### config.mk
export PLATFORM = asap7
export DESIGN_NAME = som_train_ctrl
export DESIGN_NICKNAME = d
export VERILOG_FILES = /design/src/rtl/som_train_ctrl.sv
export SDC_FILE = /design/constraint.sdc
export NUM_CORES = 1
export LEC_CHECK = 0
export BUFFER_PORTS_ARGS = -buffer_cell BUFx4_ASAP7_75t_R
export CORE_UTILIZATION = 45
export CORNER = TC
export CTS_CLUSTER_DIAMETER = 15
export DETAILED_ROUTE_END_ITERATION = 10
export GPL_ROUTABILITY_DRIVEN = 0
export GPL_TIMING_DRIVEN = 0
export PLACE_DENSITY = 0.67
export SLEW_MARGIN = 5
export SYNTH_ARGS = -nofsm -noshare
export SYNTH_HDL_FRONTEND = slang
export SYNTH_SLANG_ARGS = --single-unit
### constraint.sdc
# times in ps, capacitances in fF
create_clock -name clk -period 910 [get_ports clk]
set_clock_uncertainty 10 [all_clocks]
set_input_delay 45.5 -clock clk [delete_from_list [all_inputs] [get_ports clk]]
set_output_delay 45.5 -clock clk [all_outputs]
set_load 0.5 [all_outputs]
### src/rtl/som_train_ctrl.sv
// som_train_ctrl: sequences one SOM training run over the 8x8 VEP array.
// For each sample it loads the sample, waits DIST_LAT cycles for the VEP
// distances to settle, captures the winner, then scans all 64 VEPs and
// enables weight update for those inside the current neighbourhood radius.
// The radius decays and the learning-rate shift grows once per epoch.
//
// Optional feature (macro SOM_EARLY_STOP_EN): per-sample winner memory and
// per-epoch change count; the run ends early after any epoch >= 1 in which
// no winner changed, and stopped_early reports it.
//
// Ports:
//   clk, rst_n            clock, synchronous active-low reset
//   start                 run start pulse (ignored while busy)
//   busy, done            run in progress / end-of-run pulse
//   sample_addr           current sample index
//   sample_load           one-cycle sample latch strobe for the VEPs
//   winner_x_in/_y_in     winner coordinates from the winner-select tree
//   win_x, win_y          captured winner
//   upd_en, upd_x, upd_y  weight-update enable for the scanned VEP
//   lr_shift              current learning-rate right shift
//   epoch                 current epoch index
//   stopped_early         (SOM_EARLY_STOP_EN only) run ended by convergence
module som_train_ctrl #(
  parameter int unsigned NUM_SAMPLES = 16,
  parameter int unsigned SAMPLE_AW   = 4,
  parameter int unsigned NUM_EPOCHS  = 8,
  parameter int unsigned DIST_LAT    = 2,
  parameter int unsigned INIT_RADIUS = 3,
  parameter int unsigned INIT_SHIFT  = 1
) (
  input  logic                 clk,
  input  logic                 rst_n,
  input  logic                 start,
  output logic                 busy,
  output logic                 done,
  output logic [SAMPLE_AW-1:0] sample_addr,
  output logic                 sample_load,
  input  logic [2:0]           winner_x_in,
  input  logic [2:0]           winner_y_in,
  output logic [2:0]           win_x,
  output logic [2:0]           win_y,
  output logic                 upd_en,
  output logic [2:0]           upd_x,
  output logic [2:0]           upd_y,
  output logic [2:0]           lr_shift,
  output logic [3:0]           epoch
`ifdef SOM_EARLY_STOP_EN
  ,
  output logic                 stopped_early
`endif
);

  localparam int unsigned WAIT_W = (DIST_LAT > 1) ? $clog2(DIST_LAT) : 1;
  localparam int unsigned SCAN_W = 6;

  typedef enum logic [2:0] {
    S_IDLE,
    S_LOAD,
    S_WAIT,
    S_CAPT,
    S_UPD,
    S_NEXT,
    S_DONE
  } state_t;

  state_t              state;
  logic [WAIT_W-1:0]   wait_cnt;
  logic [SCAN_W-1:0]   scan;
  logic [SCAN_W-1:0]   scan_inc;
  logic [2:0]          radius;
  logic [3:0]          epoch_inc;
  logic                last_sample;
  logic                last_epoch;
  logic                stop_early;

  // Chebyshev distance test, clipped at the array edges (no wrap).
  function automatic logic in_hood(input logic [2:0] x, input logic [2:0] y,
                                   input logic [2:0] wx, input logic [2:0] wy,
                                   input logic [2:0] r);
    logic [3:0] dx;
    logic [3:0] dy;
    dx = (x >= wx) ? ({1'b0, x} - {1'b0, wx}) : ({1'b0, wx} - {1'b0, x});
    dy = (y >= wy) ? ({1'b0, y} - {1'b0, wy}) : ({1'b0, wy} - {1'b0, y});
    return (dx <= {1'b0, r}) && (dy <= {1'b0, r});
  endfunction

  assign scan_inc    = scan + 6'd1;
  assign epoch_inc   = epoch + 4'd1;
  assign last_sample = !(sample_addr < SAMPLE_AW'(NUM_SAMPLES - 1));
  assign last_epoch  = (epoch_inc == 4'(NUM_EPOCHS));
  assign upd_x       = scan[2:0];
  assign upd_y       = scan[5:3];

`ifdef SOM_EARLY_STOP_EN
  localparam int unsigned CHG_W = $clog2(NUM_SAMPLES + 1);

  logic [5:0]       win_mem [NUM_SAMPLES];
  logic [CHG_W-1:0] chg_cnt;
  logic             win_changed;

  assign win_changed = (win_mem[sample_addr] != {winner_y_in, winner_x_in});
  // Convergence only counts once a previous epoch exists to compare against.
  assign stop_early  = (epoch != 4'd0) && (chg_cnt == CHG_W'(0));

  // Winner history, written at capture time; read only from epoch 1 on.
  always_ff @(posedge clk) begin
    if (state == S_CAPT) begin
      win_mem[sample_addr] <= {winner_y_in, winner_x_in};
    end
  end
`else
  assign stop_early = 1'b0;
`endif

  // Main sequencer; all outputs are registered on state entry.
  always_ff @(posedge clk) begin
    if (!rst_n) begin
      state       <= S_IDLE;
      busy        <= 1'b0;
      done        <= 1'b0;
      sample_addr <= '0;
      sample_load <= 1'b0;
      win_x       <= 3'd0;
      win_y       <= 3'd0;
      upd_en      <= 1'b0;
      scan        <= '0;
      lr_shift    <= 3'd0;
      epoch       <= 4'd0;
      radius      <= 3'd0;
      wait_cnt    <= '0;
`ifdef SOM_EARLY_STOP_EN
      chg_cnt       <= '0;
      stopped_early <= 1'b0;
`endif
    end else begin
      done        <= 1'b0;
      sample_load <= 1'b0;
      upd_en      <= 1'b0;
      case (state)
        S_IDLE: begin
          if (start) begin
            state       <= S_LOAD;
            busy        <= 1'b1;
            sample_load <= 1'b1;
            epoch       <= 4'd0;
            sample_addr <= '0;
            radius      <= 3'(INIT_RADIUS);
            lr_shift    <= 3'(INIT_SHIFT);
`ifdef SOM_EARLY_STOP_EN
            chg_cnt       <= '0;
            stopped_early <= 1'b0;
`endif
          end
        end
        S_LOAD: begin
          state    <= S_WAIT;
          wait_cnt <= '0;
        end
        S_WAIT: begin
          if (wait_cnt == WAIT_W'(DIST_LAT - 1)) begin
            state <= S_CAPT;
          end else begin
            wait_cnt <= wait_cnt + 1'b1;
          end
        end
        S_CAPT: begin
          // Enable for idx 0 uses the winner being captured this edge.
          win_x  <= winner_x_in;
          win_y  <= winner_y_in;
          scan   <= '0;
          upd_en <= in_hood(3'd0, 3'd0, winner_x_in, winner_y_in, radius);
          state  <= S_UPD;
`ifdef SOM_EARLY_STOP_EN
          if ((epoch != 4'd0) && win_changed) begin
            chg_cnt <= chg_cnt + 1'b1;
          end
`endif
        end
        S_UPD: begin
          if (scan == 6'd63) begin
            scan  <= '0;
            state <= S_NEXT;
          end else begin
            scan   <= scan_inc;
            upd_en <= in_hood(scan_inc[2:0], scan_inc[5:3], win_x, win_y, radius);
          end
        end
        S_NEXT: begin
          if (!last_sample) begin
            sample_addr <= sample_addr + 1'b1;
            sample_load <= 1'b1;
            state       <= S_LOAD;
          end else begin
            sample_addr <= '0;
            epoch       <= epoch_inc;
            radius      <= (radius != 3'd0) ? (radius - 3'd1) : 3'd0;
            lr_shift    <= (lr_shift != 3'd7) ? (lr_shift + 3'd1) : 3'd7;
`ifdef SOM_EARLY_STOP_EN
            chg_cnt <= '0;
            if (stop_early && !last_epoch) begin
              stopped_early <= 1'b1;
            end
`endif
            if (last_epoch || stop_early) begin
              done  <= 1'b1;
              state <= S_DONE;
            end else begin
              sample_load <= 1'b1;
              state       <= S_LOAD;
            end
          end
        end
        S_DONE: begin
          busy  <= 1'b0;
          state <= S_IDLE;
        end
        default: begin
          busy  <= 1'b0;
          state <= S_IDLE;
        end
      endcase
    end
  end

endmodule
==> flow_summary_export.csv, run 1 <==
group,metric,value,unit
synthesis,ys.flop_type,"DFFHQNx1",
synthesis,postSynth.asyncResetShare,0,%
routing,num_vias,2545,
routing,postRouteWirelength,645,um
sta,worst_slack,539,ps
routing,drt_iter0_drc,56,
layout,post-route-util,54.9,%
clock_network,cts_sinks,34,
flow_run,cap_violations,0,
die,row_count,31,
synthesis,ys_ff_latch,34,
sta,min_period,371,ps
synthesis,syn_area,32.2,sq um
place,hpwl,488,um
synthesis,seq_area_frac_synth,30.8,%
sta,hold_slack,18.8,ps
clock_network,cts_tree,"done",
worst_setup_path,reg2regPathDepth,9,
sta,max_freq,2.70,GHz
grt,grt_pass1_vias,2331,
sta,finalHoldViolations,0,
place,port_buffers,35,
grt,grt_usage,7.46,%
pwr,totalPowerFinal,0.119,mW
layout,final_nets,322,
die,ioPinCount,36,
clock_network,path_clk_slew,34,ps
pwr,power.density,3060,nW/um^2
layout,fillers,424,
layout,diodes,0,
synthesis,syn_nets,280,
clock_network,holdBufCountCts,0,
pwr,ir_worst_vdd,0.971,mV
worst_setup_path,end_kind,"flop",
layout,drive_gt1_share,42.0,%
routing,dr.pass1.iters,4,
clock_network,clockRootBuffer,"BUFx2",
pwr,p_leak,40.7,nW
synthesis,ys_warn_count,1,
worst_setup_path,crit_required,944,ps
sta,finalSetupViolations,0,
clock_network,worstSkewPairLatency,54,ps
die,die_x,10.5,um
synthesis,avgSynthCellArea,0.119,sq um
worst_setup_path,cp_max_fo,10,
routing,drc,0,
synthesis,synth_top_area_share,30.8,%
sta,fin_setup_tns,0,ps
die,core_region_area,70.5,sq um
status,outcome,"complete, no violations",
grt,overflow,0,
worst_hold_path,hp-class,"in2reg",
clock_network,clockBufferDepth,2,
synthesis,synth_most_common_cell,"DFFHQNx1",
synthesis,yosys.area.top_type,"DFFHQNx1",
die,die_area,109,sq um
worst_setup_path,worstPathArrival,405,ps
layout,syn_to_final_growth,20.2,%
worst_setup_path,start_kind,"flop",
clock_network,cts_setup_buffers,0,
clock_network,cts_resized,0,
clock_network,htree_levels,2,
synthesis,synth_commonest_cells,"34 x DFFHQNx1, 33 x INVx1, 20 x AO21x1, 20 x OA21x2, 18 x NAND2x1",
sta,rsz0062_at_grt,"no",
routing,ant_nets,0,
place,place_ws,539,ps
clock_network,cts_buffers,5,
worst_setup_path,path_class,"reg2reg",
grt,grt_first_pass_wirelength,1080,um
die,dieHeight,10.5,um
synthesis,synth.distinct_cells,36,
die,initial_utilization,45.7,%
routing,wl_per_cell,1.72,um
sta,slew_headroom,66.7,%
synthesis,synth_area_leaders,"DFFHQNx1 31%, OA21x2 6.3%, AO21x1 5.4%",
worst_hold_path,hold_path_depth,2,
synthesis,synth_cells,271,
sta,report.final.slew_viol_count,0,
grt,grt_max_degree,12,
routing,via_per_inst,6.77,
sta,timing.final.crit_share,40.8,%
sta,tightest_slew,106,ps
path summary, 6_finish.rpt:
check	start	endpoint	slack, ps
worst min-delay path	winner_x_in[0]	win_x[0]$_SDFFE_PN0P_	19
worst max register to register	scan[2]$_SDFFE_PN0P_	upd_en$_SDFF_PN0_	539
worst max-delay path	scan[2]$_SDFFE_PN0P_	upd_en$_SDFF_PN0_	539
worst min register to register	lr_shift[2]$_SDFFE_PN0P_	lr_shift[2]$_SDFFE_PN0P_	53
worst max-delay path, stage by stage (launching register included):
cell	delay (ps)
DFFHQNx1	58
BUFx6f	26
OR4x2	53
OR3x2	49
AO33x2	47
AND2x4	20
OA21x2	23
OR3x1	30
AOI221x1	15
OA211x2	29
state kept, by name, summed over array words and instances (netlist names):
signal	count
wait_cnt	1
win_x	3
sample_addr	4
upd_en	1
done	1
epoch	4
sample_load	1
radius	3
scan	6
state	3
busy	1
win_y	3
lr_shift	3
placed cells by master (no fill, tap or decap), types with 2 or more instances in the layout:
master	n
XOR2x2	2
OR3x1	14
NAND2x1	18
OA211x2	15
OR2x2	3
AOI21x1	4
MAJx2	3
AOI211x1	3
NOR2x1	13
AND2x2	17
BUFx2	20
DFFHQNx1	34
BUFx4	35
AO21x1	20
AND4x1	5
OA21x2	20
AO32x1	3
INVx1	33
AND3x1	16
XNOR2x2	7
OR4x1	8
OAI21x1	3
layout make-up:
type | instances | area [sq um] | area share, %
Multi-Input combinational cell | 188 | 19.6 | 50.7
Sequential cell | 34 | 9.91 | 25.6
Timing Repair Buffer | 35 | 3.57 | 9.22
Tap cell | 62 | 1.81 | 4.67
Inverter | 33 | 1.44 | 3.73
Buffer | 16 | 1.24 | 3.20
Clock buffer | 8 | 1.12 | 2.90
metrics by stage:
stage | area, sq um | std cells
floorplan | 32.2 | 271
global placement | 37.6 | 368
detailed placement | 37.6 | 368
CTS | 38.7 | 376
global route | 38.7 | 376
finish | 38.7 | 376
report_power, final:
group / internal, mW / switching, mW
logic: 0.0155 / 0.0146
clock network: 0.0230 / 0.0162
registers: 0.0476 / 0.00160
total: 0.0861 / 0.0324
metal layers:
metal / global-route usage [%] / wire (um) / vias to the layer above
M3: 14.0 / 302 / 113
M1: - / - / 1027
M4: 2.13 / 42 / 27
M2: 18.1 / 281 / 1378
M7: 0 / 0 / -
M5: 2.10 / 19 / 0
M6: 0 / 0 / 0
kinds of logic (layout without fill, tap and decap cells):
kind of cell	Yosys count	after routing	synth area share [%]
flip-flops	34	34	30.8
AND/OR/NAND/NOR	101	101	29.0
buffers and inverters	49	92	8.33
XOR/XNOR	9	9	4.48
adder cells (fa/ha/maj)	3	3	1.22
AO/OA/AOI/OAI	75	75	26.2
Power figures use the tool's default switching activity.
==> run 2, diff against run 1 <==
PLACE_DENSITY = 0.69   (was 0.67)
clock period = 340 ps   (was 910 ps; I/O delays follow)
==> run 2 against run 1 <==
  * The flow now finishes with violations (setup timing)
  * Critical path depth shrank 1
  * Final cell count rose by 5.9%
  * Core utilization up 3.0 points
  * Largest cell class unchanged
  * Fmax grew 3.8%
  * Total power rose to 2.9 times the previous value
  * Via count is 1.6% higher
  * Setup slack worse by 560 ps
  * Die area stayed put
  * First-iteration DRC count rose by 7.1%
  * Sequential power increased to 2.7 times the previous value
==> flow_summary_export.csv, run 2 (synthesis results as in run 1) <==
group,metric,value,unit
die,ioPinCount,36,
sta,max_freq,2.80,GHz
routing,via_per_inst,6.50,
status,violations,"setup timing",
clock_network,cts_tree,"done",
pwr,totalPowerFinal,0.342,mW
worst_setup_path,cp_max_fo,6,
die,die_area,109,sq um
flow_run,cap_violations,0,
worst_hold_path,hp-class,"in2reg",
clock_network,worstSkewPairLatency,55,ps
layout,syn_to_final_growth,26.8,%
die,die_x,10.5,um
worst_setup_path,reg2regPathDepth,8,
die,row_count,31,
layout,finish.instance_area,40.9,sq um
sta,worst_slack,-17.3,ps
routing,wl_m4,53,um
status,outcome,"complete, but fails checks",
clock_network,clockBufferDepth,2,
pwr,power.density,8370,nW/um^2
place,placed_cell_area,37.6,sq um
routing,route.m3.wl,316,um
worst_setup_path,critPathSlowestCell,"DFFHQNx1",
sta,tightest_slew,107,ps
sta,finalHoldViolations,0,
worst_setup_path,crit_required,377,ps
place,place_ws,-27.0,ps
layout,layout_common_cells,"35 x BUFx4, 32 x DFFHQNx1, 31 x INVx1",
grt,grt_first_pass_wirelength,1050,um
clock_network,clockRootBuffer,"BUFx2",
layout,post-route-util,57.9,%
sta,finalSetupViolations,1,
sta,slew_headroom,66.4,%
layout,diodes,0,
sta,hold_slack,5.47,ps
sta,report.final.slew_viol_count,0,
worst_hold_path,hold_end,"win_x[1]$_SDFFE_PN0P_",
grt,overflow,0,
layout,drive_gt1_share,47.6,%
layout,fillers,411,
worst_setup_path,r2r-end,"upd_en$_SDFF_PN0_",
clock_network,htree_levels,2,
pwr,ir_worst_vdd,2.70,mV
place,dp_cells,368,
worst_setup_path,path_class,"reg2reg",
grt,grt_pass1_vias,2281,
worst_setup_path,rrSetupSlack,-17,ps
worst_setup_path,worstPathArrival,394,ps
die,dieHeight,10.5,um
sta,fin_setup_tns,-17.3,ps
clock_network,path_clk_slew,38,ps
worst_setup_path,rr_startpoint,"scan[0]$_SDFFE_PN0P_",
place,hpwl,474,um
die,core_region_area,70.5,sq um
layout,layout_commonest_cell,"BUFx4",
worst_hold_path,hold_path_depth,3,
layout,final_cells,398,
sta,min_period,357,ps
worst_setup_path,end_kind,"flop",
layout,top_register,"scan",
sta,rsz0062_at_grt,"yes",
die,initial_utilization,45.7,%
worst_hold_path,hp-start,"winner_x_in[1]",
place,port_buffers,35,
routing,wl_per_cell,1.66,um
routing,drc,0,
routing,dr.pass1.iters,4,
layout,top_regs,"scan x6, epoch x4, sample_addr x4",
layout,largest_reg_flops,6,
clock_network,cts_buffers,5,
grt,grt_usage,7.33,%
grt,grt_max_degree,13,
routing,ant_nets,0,
layout,final_nets,344,
routing,num_vias,2586,
clock_network,cts_sinks,34,
routing,drt-m2-wl,274,um
sta,timing.final.crit_share,105,%
worst_setup_path,crit_chain,"OR4x2 -> OR3x2 -> AO33x2 -> AND2x4 -> OA21x2 -> OR3x1 -> AOI221x1 -> OA211x2",
worst_setup_path,start_kind,"flop",
worst_setup_path,slowest_delay,68,ps
routing,postRouteWirelength,661,um
pwr,p_leak,44.4,nW
routing,drt_iter0_drc,60,
[run 2: cell count changes in the layout (fill, tap and decap cells not counted), sizes merged]
cell / change
BUF: +21
INV: +1
[run 2: power breakdown]
group,internal (mW),total (mW),switching (mW),leakage (nW)
combinational,0.0486,0.0898,0.0411,34.9
clock,0.0743,0.121,0.0464,1.85
sequential,0.128,0.132,0.00401,7.61
total,0.251,0.342,0.0915,44.4
[run 2: worst max path at each step]
stage	start	end
floorplan	scan[2]$_SDFFE_PN0P_	upd_en$_SDFF_PN0_
global placement	scan[2]$_SDFFE_PN0P_	upd_en$_SDFF_PN0_
detailed placement	scan[2]$_SDFFE_PN0P_	upd_en$_SDFF_PN0_
CTS	scan[2]$_SDFFE_PN0P_	upd_en$_SDFF_PN0_
global route	scan[0]$_SDFFE_PN0P_	upd_en$_SDFF_PN0_
finish	scan[0]$_SDFFE_PN0P_	upd_en$_SDFF_PN0_
[run 2: critical path: cells and delay by family (launching register included)]
| kind | cells | cell delay, ps |
|---|---|---|
| AO/OA/AOI/OAI | 4 | 112 |
| AND/OR/NAND/NOR | 4 | 158 |
| flip-flops | 1 | 68 |
[run 2: repair_timing]
action | in CTS | in global routing
setup buffers | 2 | 11
hold buffers | 10 | 0
pin swaps | 3 | 5
resized for setup | 4 | 5
endpoints found under the hold margin | 7 | 0
setup endpoints to repair | 2 | 2
[run 2: area by class of cell]
class	instances	area (sq um)	share of cell area [%]
Buffer	15	1.17	2.86
Clock buffer	7	1.24	3.03
Clock inverter	1	0.0729	0.178
Inverter	33	1.47	3.60
Multi-Input combinational cell	188	19.7	48.3
Sequential cell	34	9.94	24.3
Tap cell	62	1.81	4.43
Timing Repair Buffer	58	5.44	13.3
[run 2: metal layers]
| layer | GRT usage, % | up-vias | part of all wire [%] |
|---|---|---|---|
| M1 | - | 1071 | - |
| M2 | 18.1 | 1351 | 41 |
| M3 | 13.8 | 140 | 48 |
| M4 | 1.95 | 24 | 8.0 |
| M5 | 1.76 | 0 | 2.4 |
| M6 | 0 | 0 | 0 |
| M7 | 0 | - | 0 |
==> run 3, diff against run 2 <==
PLACE_DENSITY = 0.78   (was 0.69)
==> run 3 against run 2 <==
  * The run still ends with setup timing unresolved
  * Flip-flop and latch count is the same
  * Total power is 14% lower
  * Highest routed layer unchanged
  * Setup slack better by 7.4 ps
==> flow_summary_export.csv, run 3 (synthesis results as in run 1) <==
group,metric,value,unit
status,outcome,"complete, but fails checks",
status,violations,"setup timing",
grt,overflow,0,
worst_hold_path,hp-class,"in2reg",
layout,multi_input_area,19.7,sq um
clock_network,path_clk_slew,32,ps
routing,drc,0,
die,dieHeight,10.5,um
die,core_region_area,70.5,sq um
layout,layout_common_cells,"35 x BUFx4, 32 x DFFHQNx1, 31 x INVx1",
sta,timing.final.crit_share,103,%
clock_network,cts_buffers,5,
clock_network,clockRootBuffer,"BUFx2",
grt,grt_usage,7.30,%
clock_network,worstSkewPairLatency,52,ps
layout,drive_gt1_share,46.8,%
pwr,power.density,7350,nW/um^2
sta,finalSetupViolations,1,
layout,diodes,0,
pwr,ir_worst_vdd,2.18,mV
layout,finish.instance_area,40.0,sq um
grt,grt_max_degree,11,
grt,grt_first_pass_wirelength,1070,um
layout,layout_commonest_cell,"BUFx4",
die,row_count,31,
routing,via_per_inst,6.67,
routing,num_vias,2623,
clock_network,clockBufferDepth,2,
worst_setup_path,end_kind,"flop",
grt,grt_pass1_vias,2376,
sta,report.final.slew_viol_count,0,
place,place_ws,-29.9,ps
worst_setup_path,crit_required,374,ps
routing,dr.pass1.iters,3,
layout,syn_to_final_growth,24.3,%
place,dp_cells,368,
die,die_x,10.5,um
sta,worst_slack,-9.89,ps
place,placed_cell_area,37.6,sq um
layout,final_cells,393,
worst_setup_path,path_class,"reg2reg",
flow_run,cap_violations,0,
clock_network,htree_levels,2,
place,hpwl,483,um
clock_network,cts_sinks,34,
sta,tightest_slew,106,ps
worst_setup_path,cp_max_fo,5,
sta,max_freq,2.86,GHz
place,port_buffers,35,
layout,fillers,378,
die,initial_utilization,45.7,%
sta,min_period,350,ps
layout,top_register,"scan",
layout,largest_reg_flops,6,
sta,finalHoldViolations,0,
pwr,p_leak,43.2,nW
routing,drt_iter0_drc,58,
die,die_area,109,sq um
sta,rsz0062_at_grt,"yes",
worst_setup_path,start_kind,"flop",
sta,slew_headroom,66.9,%
clock_network,cts_tree,"done",
worst_setup_path,worstPathArrival,384,ps
routing,postRouteWirelength,646,um
routing,wl_per_cell,1.64,um
layout,top_regs,"scan x6, epoch x4, sample_addr x4",
layout,final_nets,339,
die,ioPinCount,36,
layout,final-seq-area,9.94,sq um
routing,ant_nets,0,
## run 3: report_power, final
part           leakage (nW)  internal [mW]  switching (mW)
Clock                 0.853         0.0354          0.0394
Combinational          34.8         0.0470          0.0407
Sequential             7.61          0.128         0.00391
Total                  43.2          0.210          0.0841
## run 3: per-stage QoR
stage	hold WS (ps)	util, %	TNS, ps	power (mW)
floorplan	26.4	-	-15.3	0.202
global route	0.566	56.8	-13.8	0.303
finish	2.92	56.8	-9.89	0.294
global placement	51.6	53.3	-51.8	0.216
detailed placement	51.8	53.3	-49.0	0.217
CTS	2.71	56.2	-9.91	0.290
## run 3: timing repair
| action | CTS | global route |
|---|---|---|
| endpoints found under the setup margin | 2 | 2 |
| hold endpoints to repair | 6 | 0 |
| hold buffers | 6 | 0 |
| pin swaps | 3 | 5 |
| resized for setup | 5 | 4 |
| setup buffers | 7 | 5 |
## run 3: final timing paths
path                                               start                  endpoint  slack, ps  cells after the start
worst max register to register      scan[0]$_SDFFE_PN0P_         upd_en$_SDFF_PN0_        -10                      8
worst min-delay path                               rst_n     win_y[0]$_SDFFE_PN0P_          3                      2
worst min register to register  lr_shift[2]$_SDFFE_PN0P_  lr_shift[2]$_SDFFE_PN0P_         53                      1
worst max-delay path                scan[0]$_SDFFE_PN0P_         upd_en$_SDFF_PN0_        -10                      8
## run 3: area by class of cell
class                           instances  area share, %
Tap cell                               62           4.52
Multi-Input combinational cell        188           49.2
Inverter                               33           3.68
Buffer                                 15           2.91
Timing Repair Buffer                   53           12.9
Sequential cell                        34           24.8
Clock buffer                            8           1.89
## run 3: routing by layer
layer | wire, um | GRT usage, % | vias up
M7 | 0 | 0 | -
M6 | 0 | 0 | 0
M5 | 18 | 1.91 | 0
M4 | 46 | 1.95 | 26
M3 | 327 | 15.3 | 131
M2 | 254 | 16.1 | 1405
M1 | - | - | 1061
## run 3: critical path: stages (launching register included)
cell and delay, ps:
DFFHQNx1 68, OR4x2 58, OR3x2 44, AO33x2 42, AND2x4 20, OA21x2 23
OR3x1 29, AOI221x1 16, OA211x2 30
